**config.mk**
```make
export PLATFORM = ihp-sg13g2
export DESIGN_NAME = cdc_hs_src_ctrl
export DESIGN_NICKNAME = d
export VERILOG_FILES = /design/src/rtl/cdc_ctrl_pkg.sv /design/src/rtl/sync_2dff.sv /design/src/rtl/cdc_hs_src_ctrl.sv
export SDC_FILE = /design/constraint.sdc
export NUM_CORES = 1
export LEC_CHECK = 0
export BUFFER_PORTS_ARGS = -buffer_cell sg13g2_buf_2
export CORE_ASPECT_RATIO = 1.4
export CORE_MARGIN = 20
export CORE_UTILIZATION = 35
export CTS_CLUSTER_SIZE = 7
export DETAILED_ROUTE_END_ITERATION = 16
export PLACE_DENSITY_LB_ADDON = 0.05
export SYNTH_ARGS = -nofsm -noshare
export SYNTH_HDL_FRONTEND = slang
export SYNTH_SLANG_ARGS = --single-unit
```
**constraint.sdc**
```tcl
create_clock -name clk_i -period 3.5 [get_ports clk_i]
set_input_delay 0.875 -clock clk_i [delete_from_list [all_inputs] [get_ports clk_i]]
set_output_delay 0.875 -clock clk_i [all_outputs]
set_load 0.01 [all_outputs]
```
**src/rtl/cdc_ctrl_pkg.sv**
```systemverilog
// Shared types and constants for the source-side req/ack CDC handshake controller.
// The helper sizes the timeout counter so a zero timeout still leaves a legal 1-bit register.
package cdc_ctrl_pkg;

    typedef enum logic [1:0] {IDLE, REQ, RELEASE, ABORT} hs_state_e;

    localparam int unsigned CDC_SYNC_LAT = 2;

    function automatic int unsigned tcnt_width(input int unsigned cyc);
        return (cyc == 0) ? 1 : $clog2(cyc + 1);
    endfunction

endpackage

```
**src/rtl/sync_2dff.sv**
```systemverilog
// Flop synchroniser for a single level signal, CDC_SYNC_LAT stages deep.
// With SYNTHESIS=0 an LFSR randomly adds one cycle per transition to mimic metastability jitter.
module sync_2dff
    import cdc_ctrl_pkg::*;
#(
    parameter int   SYNTHESIS = 1,
    parameter logic RESET_VAL = 1'b0
) (
    input  logic clk_i,
    input  logic rstn_i,
    input  logic d_i,
    output logic q_o
);

    logic [CDC_SYNC_LAT-1:0] stages;
    logic                    sync_out;

    always_ff @(posedge clk_i or negedge rstn_i) begin
        if (!rstn_i) begin
            stages <= {CDC_SYNC_LAT{RESET_VAL}};
        end else begin
            stages <= {stages[CDC_SYNC_LAT-2:0], d_i};
        end
    end

    assign sync_out = stages[CDC_SYNC_LAT-1];

    generate
        if (SYNTHESIS != 0) begin : g_plain
            assign q_o = sync_out;
        end else begin : g_dynamic
            logic       late;
            logic       skip;
            logic [7:0] lfsr;

            // The extra-delay choice is frozen while a transition is in flight, so q_o stays monotonic.
            always_ff @(posedge clk_i or negedge rstn_i) begin
                if (!rstn_i) begin
                    late <= RESET_VAL;
                    skip <= 1'b0;
                    lfsr <= 8'hA5;
                end else begin
                    late <= sync_out;
                    lfsr <= {lfsr[6:0], lfsr[7] ^ lfsr[5] ^ lfsr[4] ^ lfsr[3]};
                    if (late == sync_out) begin
                        skip <= lfsr[0];
                    end
                end
            end

            assign q_o = skip ? sync_out : late;
        end
    endgenerate

endmodule

```
**src/rtl/cdc_hs_src_ctrl.sv**
```systemverilog
// Source-side controller for a 4-phase req/ack handshake: holds one accepted word on data_o,
// raises req_o, and waits for the resynchronised ack to rise and fall, with timeout and transfer count.
module cdc_hs_src_ctrl
    import cdc_ctrl_pkg::*;
#(
    parameter int unsigned DATA_W      = 8,
    parameter int unsigned CNT_W       = 16,
    parameter int unsigned TIMEOUT_CYC = 256,
    parameter int          SYNTHESIS   = 1
) (
    input  logic              clk_i,
    input  logic              rst_i,
    input  logic              valid_i,
    output logic              ready_o,
    input  logic [DATA_W-1:0] data_i,
    output logic [DATA_W-1:0] data_o,
    output logic              req_o,
    input  logic              ack_i,
    output logic              done_o,
    output logic              timeout_o,
    output logic              err_o,
    input  logic              err_clr_i,
    output logic [CNT_W-1:0]  xfer_cnt_o
);

    localparam int unsigned       TCNT_W    = tcnt_width(TIMEOUT_CYC);
    localparam logic [TCNT_W-1:0] TCNT_LAST = TCNT_W'(TIMEOUT_CYC - 1);
    localparam logic [TCNT_W-1:0] TCNT_MAX  = '1;

    hs_state_e         state;
    logic [TCNT_W-1:0] tcnt;
    logic              ack_s;
    logic              accept;
    logic              expired;
    logic              abort_now;
    logic              complete;

    // Synchroniser resets to "ack busy" so a stale ack after reset blocks new requests until it is seen low.
    sync_2dff #(
        .SYNTHESIS (SYNTHESIS),
        .RESET_VAL (1'b1)
    ) u_ack_sync (
        .clk_i  (clk_i),
        .rstn_i (~rst_i),
        .d_i    (ack_i),
        .q_o    (ack_s)
    );

    assign ready_o   = (state == IDLE) && !ack_s;
    assign accept    = valid_i && ready_o;
    assign expired   = (TIMEOUT_CYC != 0) && (tcnt == TCNT_LAST);
    assign abort_now = expired && (((state == REQ) && !ack_s) || ((state == RELEASE) && ack_s));
    assign complete  = (state == RELEASE) && !ack_s;

    always_ff @(posedge clk_i or posedge rst_i) begin
        if (rst_i) begin
            state     <= IDLE;
            req_o     <= 1'b0;
            done_o    <= 1'b0;
            timeout_o <= 1'b0;
            tcnt      <= '0;
        end else begin
            done_o    <= 1'b0;
            timeout_o <= 1'b0;
            case (state)
                IDLE: begin
                    if (accept) begin
                        req_o <= 1'b1;
                        tcnt  <= '0;
                        state <= REQ;
                    end
                end
                REQ: begin
                    if (ack_s) begin
                        req_o <= 1'b0;
                        tcnt  <= '0;
                        state <= RELEASE;
                    end else if (abort_now) begin
                        req_o     <= 1'b0;
                        timeout_o <= 1'b1;
                        state     <= ABORT;
                    end else if (tcnt != TCNT_MAX) begin
                        tcnt <= tcnt + 1'b1;
                    end
                end
                RELEASE: begin
                    if (!ack_s) begin
                        done_o <= 1'b1;
                        state  <= IDLE;
                    end else if (abort_now) begin
                        timeout_o <= 1'b1;
                        state     <= ABORT;
                    end else if (tcnt != TCNT_MAX) begin
                        tcnt <= tcnt + 1'b1;
                    end
                end
                ABORT: begin
                    if (!ack_s) begin
                        state <= IDLE;
                    end
                end
                default: state <= IDLE;
            endcase
        end
    end

    // A timeout in the same cycle as err_clr_i leaves the error set.
    always_ff @(posedge clk_i or posedge rst_i) begin
        if (rst_i) begin
            data_o <= '0;
            err_o  <= 1'b0;
        end else begin
            if (accept) begin
                data_o <= data_i;
            end
            if (abort_now) begin
                err_o <= 1'b1;
            end else if (err_clr_i) begin
                err_o <= 1'b0;
            end
        end
    end

    always_ff @(posedge clk_i or posedge rst_i) begin
        if (rst_i) begin
            xfer_cnt_o <= '0;
        end else if (complete) begin
            xfer_cnt_o <= xfer_cnt_o + 1'b1;
        end
    end

endmodule
```
**ihp-sg13g2_excerpts/config.mk**
```make
# Excerpt of ihp-sg13g2/config.mk
# A value set with ?= is a default, which the design's own settings replace.
export DONT_USE_CELLS += \
sg13g2_lgcp_1 \
sg13g2_sighold \
sg13g2_slgcp_1 \
sg13g2_dfrbp_2
export IO_PLACER_V ?= Metal2
export IO_PLACER_H ?= Metal3
export MIN_ROUTING_LAYER    ?= Metal2
export MAX_ROUTING_LAYER    ?= Metal5
```
**ihp-sg13g2_excerpts/tech.lef**
```lef
# Excerpt of ihp-sg13g2/lef/sg13g2_tech.lef
LAYER Metal2
  TYPE ROUTING ;
  DIRECTION VERTICAL ;
  PITCH 0.48 ;
  WIDTH 0.20 ;
END Metal2
LAYER Metal3
  TYPE ROUTING ;
  DIRECTION HORIZONTAL ;
  PITCH 0.42 ;
  WIDTH 0.20 ;
END Metal3
LAYER Metal4
  TYPE ROUTING ;
  DIRECTION VERTICAL ;
  PITCH 0.48 ;
  WIDTH 0.20 ;
END Metal4
LAYER Metal5
  TYPE ROUTING ;
  DIRECTION HORIZONTAL ;
  PITCH 0.42 ;
  WIDTH 0.20 ;
END Metal5
# Excerpt of ihp-sg13g2/lef/sg13g2_stdcell.lef
SITE CoreSite
  CLASS CORE ;
  SIZE 0.48 BY 3.78 ;
END CoreSite
```
**ihp-sg13g2_excerpts/setRC.tcl**
```tcl
# Excerpt of ihp-sg13g2/setRC.tcl
# Resistance in kohm and capacitance in pF, per um of wire. Final timing uses extracted values instead.
set_layer_rc -layer Metal2 -resistance 2.53519E-03 -capacitance 1.69121E-04
set_layer_rc -layer Metal3 -resistance 1.54329E-03 -capacitance 1.82832E-04
set_layer_rc -layer Metal4 -resistance 6.31424E-04 -capacitance 1.66454E-04
set_layer_rc -layer Metal5 -resistance 6.84051E-04 -capacitance 8.57431E-05
set_wire_rc -signal -resistance 2.07259E-03 -capacitance 1.73072E-04
set_wire_rc -clock -resistance 2.48603E-03 -capacitance 1.44812E-04
```
**ihp-sg13g2_excerpts/cells.lib**
```liberty
/* Parts of the Liberty data used for synthesis and timing (excerpt, values as in the source). It
   holds, for a selection of cell families, the type with the most total area after synthesis of run
   1. Some cells of the worst setup path after layout of run 1 are included. Delay tables are given
   for some arcs of that path, cut to the rows and columns near its slews and loads. Everything else
   is left out. */
/* ihp-sg13g2/lib/sg13g2_stdcell_typ_1p20V_25C.lib */
library (sg13g2_stdcell_typ_1p20V_25C) {
  delay_model : table_lookup;
  capacitive_load_unit (1,pf);
  leakage_power_unit : "1pW";
  time_unit : "1ns";
  voltage_unit : "1V";
  nom_temperature : 25;
  nom_voltage : 1.2;
  operating_conditions (sg13g2_stdcell_typ_1p20V_25C) {
    process : 1;
    temperature : 25;
    voltage : 1.2;
  }
  lu_table_template (TIMING_DELAY_7x7ds1) {
    variable_1 : input_net_transition;
    variable_2 : total_output_net_capacitance;
  }
  cell (sg13g2_a21oi_1) {
    area : 9.072;
    cell_leakage_power : 114.477;
    pin (Y) {
      direction : "output";
      function : "!((A1*A2)+B1)";
      max_capacitance : 0.3;
    }
    pin (A1) {
      direction : "input";
      capacitance : 0.00301392;
    }
    pin (A2) {
      direction : "input";
      capacitance : 0.00304949;
    }
    pin (B1) {
      direction : "input";
      capacitance : 0.00287829;
    }
  }
  cell (sg13g2_buf_2) {
    area : 9.072;
    pin (X) {
      direction : "output";
      function : "A";
      max_capacitance : 0.6;
      timing () {
        related_pin : "A";
        timing_sense : positive_unate;
        timing_type : combinational;
        cell_rise (TIMING_DELAY_7x7ds1) {
          index_1 ("0.0186, 0.0966");
          index_2 ("0.001, 0.0468");
          values ( \
            "0.0560683, 0.126202", \
            "0.0935084, 0.164723" \
          );
        }
      }
    }
    pin (A) {
      direction : "input";
      capacitance : 0.00261926;
    }
  }
  cell (sg13g2_dfrbpq_1) {
    area : 48.9888;
    cell_leakage_power : 510.516;
    pin (Q) {
      direction : "output";
      function : "IQ";
      max_capacitance : 0.3;
      timing () {
        related_pin : "CLK";
        timing_sense : non_unate;
        timing_type : rising_edge;
        cell_fall (TIMING_DELAY_7x7ds1) {
          index_1 ("0.0186, 0.0966, 0.174");
          index_2 ("0.001, 0.0234");
          values ( \
            "0.154285, 0.209118", \
            "0.191894, 0.246853", \
            "0.217177, 0.272107" \
          );
        }
      }
    }
    pin (CLK) {
      direction : "input";
      capacitance : 0.00276968;
    }
    pin (D) {
      direction : "input";
      capacitance : 0.00141962;
    }
    pin (RESET_B) {
      direction : "input";
      capacitance : 0.00508666;
    }
    ff (IQ,IQN) {
      clear : "RESET_B'";
      clocked_on : "CLK";
      next_state : "D";
    }
  }
  cell (sg13g2_mux2_1) {
    area : 18.144;
    cell_leakage_power : 246.339;
    pin (X) {
      direction : "output";
      function : "(!S*A0)+(S*A1)";
      max_capacitance : 0.3;
    }
    pin (A0) {
      direction : "input";
      capacitance : 0.00278055;
    }
    pin (A1) {
      direction : "input";
      capacitance : 0.00288461;
    }
    pin (S) {
      direction : "input";
      capacitance : 0.00505031;
    }
  }
  cell (sg13g2_nand2b_1) {
    area : 9.072;
    pin (Y) {
      direction : "output";
      function : "!(!A_N*B)";
      max_capacitance : 0.3;
      timing () {
        related_pin : "A_N";
        timing_sense : positive_unate;
        timing_type : combinational;
        cell_fall (TIMING_DELAY_7x7ds1) {
          index_1 ("0.0186, 0.0966");
          index_2 ("0.001, 0.0234, 0.039");
          values ( \
            "0.0626503, 0.158686, 0.222765", \
            "0.0948581, 0.191487, 0.25572" \
          );
        }
      }
    }
    pin (A_N) {
      direction : "input";
      capacitance : 0.00224218;
    }
    pin (B) {
      direction : "input";
      capacitance : 0.00302537;
    }
  }
  cell (sg13g2_nor2_1) {
    area : 7.2576;
    pin (Y) {
      direction : "output";
      function : "!(A+B)";
      max_capacitance : 0.3;
      timing () {
        related_pin : "B";
        timing_sense : negative_unate;
        timing_type : combinational;
        cell_rise (TIMING_DELAY_7x7ds1) {
          index_1 ("0.0186, 0.0966, 0.174");
          index_2 ("0.001, 0.0234");
          values ( \
            "0.0354437, 0.167884", \
            "0.0583183, 0.203188", \
            "0.0706742, 0.236449" \
          );
        }
      }
    }
    pin (A) {
      direction : "input";
      capacitance : 0.00304068;
    }
    pin (B) {
      direction : "input";
      capacitance : 0.00291906;
    }
  }
  cell (sg13g2_o21ai_1) {
    area : 9.072;
    cell_leakage_power : 126.64;
    pin (Y) {
      direction : "output";
      function : "!((A1+A2)*B1)";
      max_capacitance : 0.3;
    }
    pin (A1) {
      direction : "input";
      capacitance : 0.00337155;
    }
    pin (A2) {
      direction : "input";
      capacitance : 0.0033406;
    }
    pin (B1) {
      direction : "input";
      capacitance : 0.00320963;
    }
  }
  cell (sg13g2_xnor2_1) {
    area : 14.5152;
    cell_leakage_power : 194.767;
    pin (Y) {
      direction : "output";
      function : "!(A^B)";
      max_capacitance : 0.3;
    }
    pin (A) {
      direction : "input";
      capacitance : 0.00562179;
    }
    pin (B) {
      direction : "input";
      capacitance : 0.00508831;
    }
  }
}
```
After elaboration in Yosys (flattened, before gate mapping)
Cells that the tools add are included.
Widths: inputs -> output; s select.
{"block": "classes", "n_addsub": 2, "eq_ne": 9, "muxes": 24, "n_reduce_logical": 15}
{"cell": "$mux 9", "n": 5}
{"cell": "$pmux 9 s3", "n": 1}
{"cell": "$add 16x1->16 const B", "n": 1}
{"cell": "$mux 1", "n": 10}
{"cell": "$mux 2", "n": 5}
{"cell": "$add 9x1->9 const B", "n": 1}
{"cell": "$eq 9x8->1 const B", "n": 1}
{"cell": "$ne 9x9->1 const B", "n": 1}
{"cell": "$pmux 2 s4", "n": 1}
{"cell": "$logic_and 1x1->1", "n": 6}
{"cell": "$reduce_and 3->1", "n": 2}
{"cell": "$eq 2x2->1 const B", "n": 2}
{"cell": "$ne 2x2->1 const B", "n": 2}
{"cell": "$pmux 1 s2", "n": 2}
{"cell": "$reduce_bool 2->1", "n": 2}
{"cell": "$ne 3x2->1 const B", "n": 1}
{"cell": "$reduce_bool 3->1", "n": 1}
{"cell": "$eq 2x1->1 const B", "n": 1}
{"cell": "$logic_not 2->1", "n": 1}
{"cell": "$ne 2x1->1 const B", "n": 1}
{"cell": "$reduce_and 2->1", "n": 1}
{"cell": "$logic_not 1->1", "n": 1}
{"cell": "$logic_or 1x1->1", "n": 1}
{"block": "totals", "ff_bits": 41, "in_bits": 13, "out_inout_bits": 29, "word_cells": 59}

Logic depth before layout (Yosys ltp)
Gate-level depths: netlist of run 1.
{"block": "logic_depth", "depth_word": 7, "mapped_depth": 6, "mapped_depth_nobuf": 4}

Modules after synthesis
From an unflattened synthesis of run 1, not the netlist that was laid out.
{"block": "unflattened", "hier_cells": 167, "area_unflattened_um2": 3365.5}
{"mod": "cdc_hs_src_ctrl", "n_inst": 1, "cells_per_inst": 163, "area_each_um2": 3253.0}
{"mod": "sync_2dff", "n_inst": 1, "cells_per_inst": 4, "area_each_um2": 112.5}

Worst setup path before layout of run 1
No wires, ideal clock.
{"block": "synth_timing", "path_type": "input-to-reg", "from": "in valid_i", "to": "reg tcnt[7]", "setup_ns": 0.121, "arrival_ns": 1.372, "slack_ns": 2.007, "stages": 4, "path_buffers": 1, "cell_sequence": "and3_1 > buf_1 > nor4_1 > nor2b_1"}
{"block": "synth_via", "elab_chain_cells": 3}
{"item": "from (decl)", "line_no": "cdc_hs_src_ctrl.sv:13", "source": "input logic valid_i,"}
{"item": "$logic_and 1x1->1", "line_no": "cdc_hs_src_ctrl.sv:50", "source": "assign accept = valid_i && ready_o;"}
{"item": "$ne 2x2->1 (no source line)"}
{"item": "$reduce_and 3->1 (no source line)"}
{"item": "to (signal assigned)", "line_no": "cdc_hs_src_ctrl.sv:83", "source": "tcnt <= tcnt + 1'b1;"}
{"item": "to (signal assigned)", "line_no": "cdc_hs_src_ctrl.sv:94", "source": "tcnt <= tcnt + 1'b1;"}
{"item": "to (decl)", "line_no": "cdc_hs_src_ctrl.sv:31", "source": "logic [TCNT_W-1:0] tcnt;"}
Every way passes these cells.
A chain may end at the register's enable or synchronous reset.

Worst setup path after layout of run 1
{"block": "layout_timing", "from": "reg state[0]", "to": "out ready_o"}
{"block": "layout_via", "elab_chain_cells": 2}
{"item": "from (decl)", "line_no": "cdc_hs_src_ctrl.sv:30", "source": "hs_state_e state;"}
{"item": "from (signal assigned)", "line_no": "cdc_hs_src_ctrl.sv:57", "source": "state <= IDLE;"}
{"item": "from (signal assigned)", "line_no": "cdc_hs_src_ctrl.sv:70", "source": "state <= REQ;"}
{"item": "from (signal assigned)", "line_no": "cdc_hs_src_ctrl.sv:77", "source": "state <= RELEASE;"}
{"item": "$logic_not 2->1", "line_no": "cdc_hs_src_ctrl.sv:49", "source": "assign ready_o = (state == IDLE) && !ack_s;"}
{"item": "$logic_and 1x1->1", "line_no": "cdc_hs_src_ctrl.sv:49"}
{"item": "to (decl)", "line_no": "cdc_hs_src_ctrl.sv:14", "source": "output logic ready_o,"}
Every way passes these cells.

The excerpt's cells in the synthesized netlist of run 1
{"cell_type": "dfrbpq_1", "n": 41, "area_um2": 2008.5}
{"cell_type": "xnor2_1", "n": 13, "area_um2": 188.7}
{"cell_type": "mux2_1", "n": 9, "area_um2": 163.3}
{"cell_type": "o21ai_1", "n": 17, "area_um2": 154.2}
{"cell_type": "a21oi_1", "n": 12, "area_um2": 108.9}
{"cell_type": "nor2_1", "n": 10, "area_um2": 72.6}
{"cell_type": "nand2b_1", "n": 5, "area_um2": 45.4}
{"cell_type": "other types (18)", "n": 64, "area_um2": 606.0}
{"cell_type": "total", "n": 171, "area_um2": 3347.6}

Worst setup path after layout of run 1, arc by arc
Loads are pin plus wire capacitance. Wire resistance can move a delay away from a plain table lookup.
{"block": "layout_path_start", "path_type": "reg-to-output", "launch_clk_at_ns": 0.2205}
{"cell_type": "dfrbpq_1", "pins": "CLK -> Q", "edge_in_out": "rise -> fall", "wire_delay_in_ns": 0.0000, "input_slew_ns": 0.0420, "load_pF": 0.0208, "cell_delay_ns": 0.2138}
{"cell_type": "nand2b_1", "pins": "A_N -> Y", "edge_in_out": "fall -> fall", "wire_delay_in_ns": 0.0001, "input_slew_ns": 0.0714, "load_pF": 0.0278, "cell_delay_ns": 0.1986}
{"cell_type": "nor2_1", "pins": "B -> Y", "edge_in_out": "fall -> rise", "wire_delay_in_ns": 0.0004, "input_slew_ns": 0.1677, "load_pF": 0.0050, "cell_delay_ns": 0.0989}
{"cell_type": "buf_2", "pins": "A -> X", "edge_in_out": "rise -> rise", "wire_delay_in_ns": 0.0000, "input_slew_ns": 0.0822, "load_pF": 0.0138, "cell_delay_ns": 0.1064}
{"block": "layout_capture", "arrival_ns": 0.8390, "required_ns": 2.6250, "slack_ns": 1.7860}

==> impl_metrics.json, run 1 <==
{
  "area_delta_synth_final_pct": 16.7,
  "worst-setup-path-type": "flip-flop to output pin",
  "power_leakage_uw": 0.335,
  "outcome": "complete, no violations",
  "vias_per_cell": 5.66,
  "syn_avg_cell_area_um2": 19.6,
  "dieArea_um2": 19100,
  "clock_skew_ns": 0.00335,
  "fin_nets": 243,
  "drc": 0,
  "combPwrFrac_pct": 12.0,
  "clock-sinks": 41,
  "drt_iter0_markers": 56,
  "cp.required_ns": 2.62,
  "ant_nets": 0,
  "cp-end-kind": "output pin",
  "grt_pass1_wl_um": 9180,
  "cts-hold-fix-buffers": 0,
  "fin_crit_sh_pct": 49.0,
  "wl_per_cell_um": 24.5,
  "antennaDiodeCount": 0,
  "h-tree-depth": 3,
  "drv_slew": 0,
  "rsz0062_at_grt": "no",
  "worstPathArrival_ns": 0.84,
  "antenna_found_initial": 0,
  "die_y_um": 156,
  "port_buffers": 41,
  "initial_core_util_pct": 37.2,
  "path_cells": "nand2b_1 > nor2_1 > buf_2",
  "numCtsBuffers": 9,
  "cts_max_path_buffers": 2,
  "ir_worst_vdd_mv": 2.78,
  "core_area_um2": 9000,
  "whs_ns": 0.204,
  "synth_warnings": 1,
  "io_pins": 42,
  "p_int_uw": 875,
  "cts_tree": "built",
  "fmax_ghz": 0.583,
  "hold_class": "flip-flop to flip-flop",
  "drt-metal2-wl_um": 3280,
  "cts_root_buffer": "buf_4",
  "route.metal3.wl_um": 2460,
  "worst_slew_margin_rel_pct": 83.6,
  "power_switching_uw": 198,
  "mappedNetlistNets": 184,
  "switching_share_pct": 18.5,
  "firstDrtPassIters": 4,
  "num_vias": 1331,
  "syn_inst": 171,
  "crit_slowest_cell": "dfrbpq_1",
  "tightest_slew_ns": 0.412,
  "top_layer": "Metal4",
  "finalSetupTns_ns": 0,
  "max_stage_delay_ns": 0.21,
  "yosysSeqAreaShare_pct": 60.0,
  "n_tap_cell": 0,
  "powerDensity_nw_per_um2": 275,
  "grt_usage_pct": 4.46,
  "grt_pass1_vias": 1423,
  "hpwl_um": 4560,
  "cp_max_fo": 6,
  "ys_ff_latch": 41,
  "cts_setup_buffers": 0,
  "place_congestion": 0.516,
  "path_clk_slew_ns": 0.04,
  "hold_viol_final": 0,
  "setup_viol": 0,
  "die_w_um": 123,
  "synth_area_um2": 3350,
  "wl_metal4_um": 26,
  "drive_gt1_share_pct": 22.1,
  "grt_max_degree": 9,
  "start_kind": "flip-flop",
  "period_needed_ns": 1.71,
  "rows": 29,
  "clkLatencyLatePin_ns": 0.22,
  "power_frac_seq_pct": 68.6,
  "wl_um": 5770,
  "synth_cell_types": 25,
  "grt_overflow": 0,
  "max_cap_viol_count": 0,
  "cts_resized": 0,
  "final_core_util_pct": 43.4,
  "clkPwrFrac_pct": 19.4,
  "fanout_violations": 0
}
[kinds of logic (layout without fill, tap and decap cells)]
family          Yosys count  in the layout  share of synthesized area [%]
simple gates             59             59                           16.4
flops                    41             41                           60.0
compound gates           29             29                           7.86
buf+inv                  17             81                           3.96
xor+xnor                 16             16                           6.94
mux                       9              9                           4.88
[sequential cells by signal, indices dropped and copies added (netlist names)]
signal and flops:
done_o 1, tcnt 9, timeout_o 1, state 2, xfer_cnt_o 16, req_o 1
err_o 1, u_ack_sync.stages 2, data_o 8
[critical path, delay by kind of cell (launching register included)]
family	cells	cell delay, ns
buf+inv	1	0.11
flops	1	0.21
simple gates	2	0.30
[worst paths after layout]
check                                      from                   end  slack [ns]  depth (start not counted)
setup / recovery                       state[0]               ready_o        1.79                          3
hold / removal             u_ack_sync.stages[0]  u_ack_sync.stages[1]        0.20                          0
setup reg to reg                       state[1]         xfer_cnt_o[9]        2.22                          5
hold reg to reg            u_ack_sync.stages[0]  u_ack_sync.stages[1]        0.20                          0
max in group asynchronous                 rst_i         xfer_cnt_o[2]        2.05                          4
min in group asynchronous                 rst_i        xfer_cnt_o[15]        0.94                          2
[cells in the final DEF, fill, tap and decap left out]
master	count
nand3b_1	1
nand2b_1	5
xnor2_1	13
nor3_1	3
buf_4	9
buf_1	12
dfrbpq_1	41
and4_1	2
o21ai_1	17
xor2_1	3
and3_1	2
and2_1	2
nor4_2	1
inv_1	19
nor2b_1	4
buf_2	41
nor2_1	10
nand2_1	10
nand3_1	7
a21oi_1	12
nor4_1	2
or2_1	4
mux2_1	9
nand4_1	5
or2_2	1
[power by group through the flow]
stage / Sequential, uW / Combinational [uW] / Clock, uW
global route: 742 / 144 / 235
CTS: 738 / 132 / 215
detailed placement: 746 / 132 / 0
floorplan: 750 / 67.2 / 0
finish: 737 / 129 / 208
global placement: 745 / 129 / 0
[synth_stat cells]
cell | count | share of area [%]
a21oi_1 | 12 | 3.3
nand2b_1 | 5 | 1.4
buf_4 | 2 | 0.87
xor2_1 | 3 | 1.3
o21ai_1 | 17 | 4.6
or2_2 | 1 | 0.33
and4_1 | 2 | 0.87
nor3_1 | 3 | 0.81
xnor2_1 | 13 | 5.6
nand2_1 | 10 | 2.2
buf_8 | 1 | 0.70
and2_1 | 2 | 0.54
buf_1 | 2 | 0.43
nand3b_1 | 1 | 0.38
nor4_1 | 2 | 0.65
nor2b_1 | 4 | 1.1
or2_1 | 4 | 1.1
dfrbpq_1 | 41 | 60
and3_1 | 2 | 0.76
nor4_2 | 1 | 0.65
nor2_1 | 10 | 2.2
inv_1 | 12 | 2.0
nand3_1 | 7 | 1.9
mux2_1 | 9 | 4.9
nand4_1 | 5 | 1.6
[stage by stage]
stage	instances	total power [uW]	setup WS, ns	area [um^2]
floorplan	171	817	1.70	3350
global placement	219	875	1.82	3740
detailed placement	219	877	1.80	3740
CTS	235	1090	1.76	3910
global route	235	1120	1.67	3910
finish	235	1070	1.79	3910
[metal layers]
metal	track usage (%)	vias to the layer above
Metal2	11.9	590
Metal5	0	-
Metal4	0	0
Metal1	-	734
Metal3	6.66	7
[final cells by class]
class                   count  area, um^2
clock buffers               9         131
inverters                  12        65.3
repair buffers             53         459
flip-flops and latches     41        2010
clock inverters             7        38.1
fillers                   550        5090
multi-input cells         113        1210
(Power assumes the default switching activity.)
==> run 2: changes to the inputs <==
==> constraint.sdc (replaced) <==
create_clock -name clk_i -period 1.6 [get_ports clk_i]
set_input_delay 0.4 -clock clk_i [delete_from_list [all_inputs] [get_ports clk_i]]
set_output_delay 0.4 -clock clk_i [all_outputs]
set_load 0.01 [all_outputs]
==> impl_metrics.json, run 2 (synthesis gave the netlist of run 1 again) <==
{
  "outcome": "complete, no violations",
  "drv_slew": 0,
  "numCtsBuffers": 9,
  "path_clk_slew_ns": 0.04,
  "fillCellCount": 556,
  "io_pins": 42,
  "power_frac_seq_pct": 68.4,
  "wl_um": 5840,
  "cts_max_path_buffers": 2,
  "area_delta_synth_final_pct": 17.2,
  "powerDensity_nw_per_um2": 599,
  "rsz0062_at_grt": "no",
  "ant_nets": 0,
  "setup_viol": 0,
  "grt_usage_pct": 4.47,
  "clock-sinks": 41,
  "cp-end-kind": "flip-flop",
  "hpwl_um": 4580,
  "regArea_um2": 2010,
  "firstDrtPassIters": 4,
  "whs_ns": 0.215,
  "die_y_um": 156,
  "place_congestion": 0.519,
  "power_leakage_uw": 0.334,
  "cts_tree": "built",
  "h-tree-depth": 3,
  "largest_reg_flops": 16,
  "multiInputGateArea_um2": 1210,
  "drc": 0,
  "wl_per_cell_um": 24.8,
  "core_area_um2": 9000,
  "ir_worst_vdd_mv": 4.01,
  "place_inst": 219,
  "hold_class": "flip-flop to flip-flop",
  "grt_overflow": 0,
  "cts_resized": 0,
  "worst_slew_margin_rel_pct": 85.0,
  "cp.required_ns": 1.71,
  "largest_register": "xfer_cnt_o",
  "finalNonFillerCells": 235,
  "p_int_uw": 1920,
  "finalSetupTns_ns": 0,
  "start_kind": "flip-flop",
  "final_cell_mix": "41 x dfrbpq_1, 41 x buf_2, 19 x inv_1",
  "hold_viol_final": 0,
  "initial_core_util_pct": 37.2,
  "die_w_um": 123,
  "cp_max_fo": 8,
  "rows": 29,
  "max_stage_delay_ns": 0.34,
  "dieArea_um2": 19100,
  "fanout_violations": 0,
  "period_needed_ns": 1.28,
  "drive_gt1_share_pct": 22.6,
  "antennaDiodeCount": 0,
  "path_cells": "nand4_1 > nor4_2 > buf_1 > nand3_1 > xnor2_1",
  "grt_pass1_vias": 1433,
  "worst-setup-path-type": "flip-flop to flip-flop",
  "cts_setup_buffers": 0,
  "grt_max_degree": 9,
  "power_switching_uw": 436,
  "clkPwrFrac_pct": 19.3,
  "clkLatencyLatePin_ns": 0.22,
  "fin_crit_sh_pct": 79.8,
  "tightest_slew_ns": 0.375,
  "fmax_ghz": 0.783,
  "drt_iter0_markers": 55,
  "grt_pass1_wl_um": 9310,
  "cts-hold-fix-buffers": 0,
  "cts_root_buffer": "buf_4",
  "vias_per_cell": 5.68,
  "switching_share_pct": 18.6,
  "n_tap_cell": 0,
  "fin_nets": 243,
  "port_buffers": 41,
  "worstPathArrival_ns": 1.38,
  "max_cap_viol_count": 0,
  "top_regs": "xfer_cnt_o: 16 flops, tcnt: 9 flops, data_o: 8 flops",
  "antenna_found_initial": 0,
  "combPwrFrac_pct": 12.3,
  "num_vias": 1335,
  "crit_slowest_cell": "nor4_2",
  "clock_skew_ns": 0.00489
}
run 2: cell count changes in the layout (fill, tap and decap cells not counted):
cell / delta
buf_1: -1
buf_8: +1
run 2: area by class of cell:
class                      instances  area share [%]
clock inverter                     7           0.971
sequential                        41            51.2
inverter                          12            1.66
timing repair buffer              53            12.1
multi-input combinational        113            30.7
clock buffer                       9            3.33
run 2: power groups by stage:
stage / Clock [uW] / Combinational, uW / Sequential (uW)
global route: 514 / 323 / 1620
detailed placement: 0 / 294 / 1630
global placement: 0 / 292 / 1620
CTS: 476 / 300 / 1610
floorplan: 0 / 147 / 1640
finish: 453 / 289 / 1610
run 2: path summary, 6_finish.rpt:
kind	start	slack [ns]	depth (start not counted)	endpoint
setup / recovery	xfer_cnt_o[0]	0.32	5	xfer_cnt_o[8]
hold / removal	u_ack_sync.stages[0]	0.22	0	u_ack_sync.stages[1]
setup reg to reg	xfer_cnt_o[0]	0.32	5	xfer_cnt_o[8]
hold reg to reg	u_ack_sync.stages[0]	0.22	0	u_ack_sync.stages[1]
max in group asynchronous	rst_i	0.75	4	data_o[0]
min in group asynchronous	rst_i	0.48	2	xfer_cnt_o[12]
run 2: per-stage QoR:
stage / power, uW / cell area [um^2] / setup WS (ns) / util (%)
6_report: 2350 / 3920 / 0.323 / 43.6
5_1_grt: 2460 / 3920 / 0.180 / 43.6
4_1_cts: 2390 / 3920 / 0.299 / 43.6
3_5_place_dp: 1920 / 3760 / 0.296 / 41.7
3_3_place_gp: 1910 / 3760 / 0.370 / 41.7
2_1_floorplan: 1790 / 3350 / 0.278 / -
run 2: metal layers:
layer	vias to the layer above	routed length [um]	track usage, %
Metal5	-	0	0
Metal4	0	59	0
Metal3	14	2500	6.83
Metal2	585	3280	11.7
Metal1	736	-	-
run 2: worst max-delay path, delay by kind of cell, from the launching register on:
kind	cells	cell delay, ns
flip-flops	1	0.23
buffers and inverters	1	0.17
XOR/XNOR	1	0.12
AND/OR/NAND/NOR	3	0.66
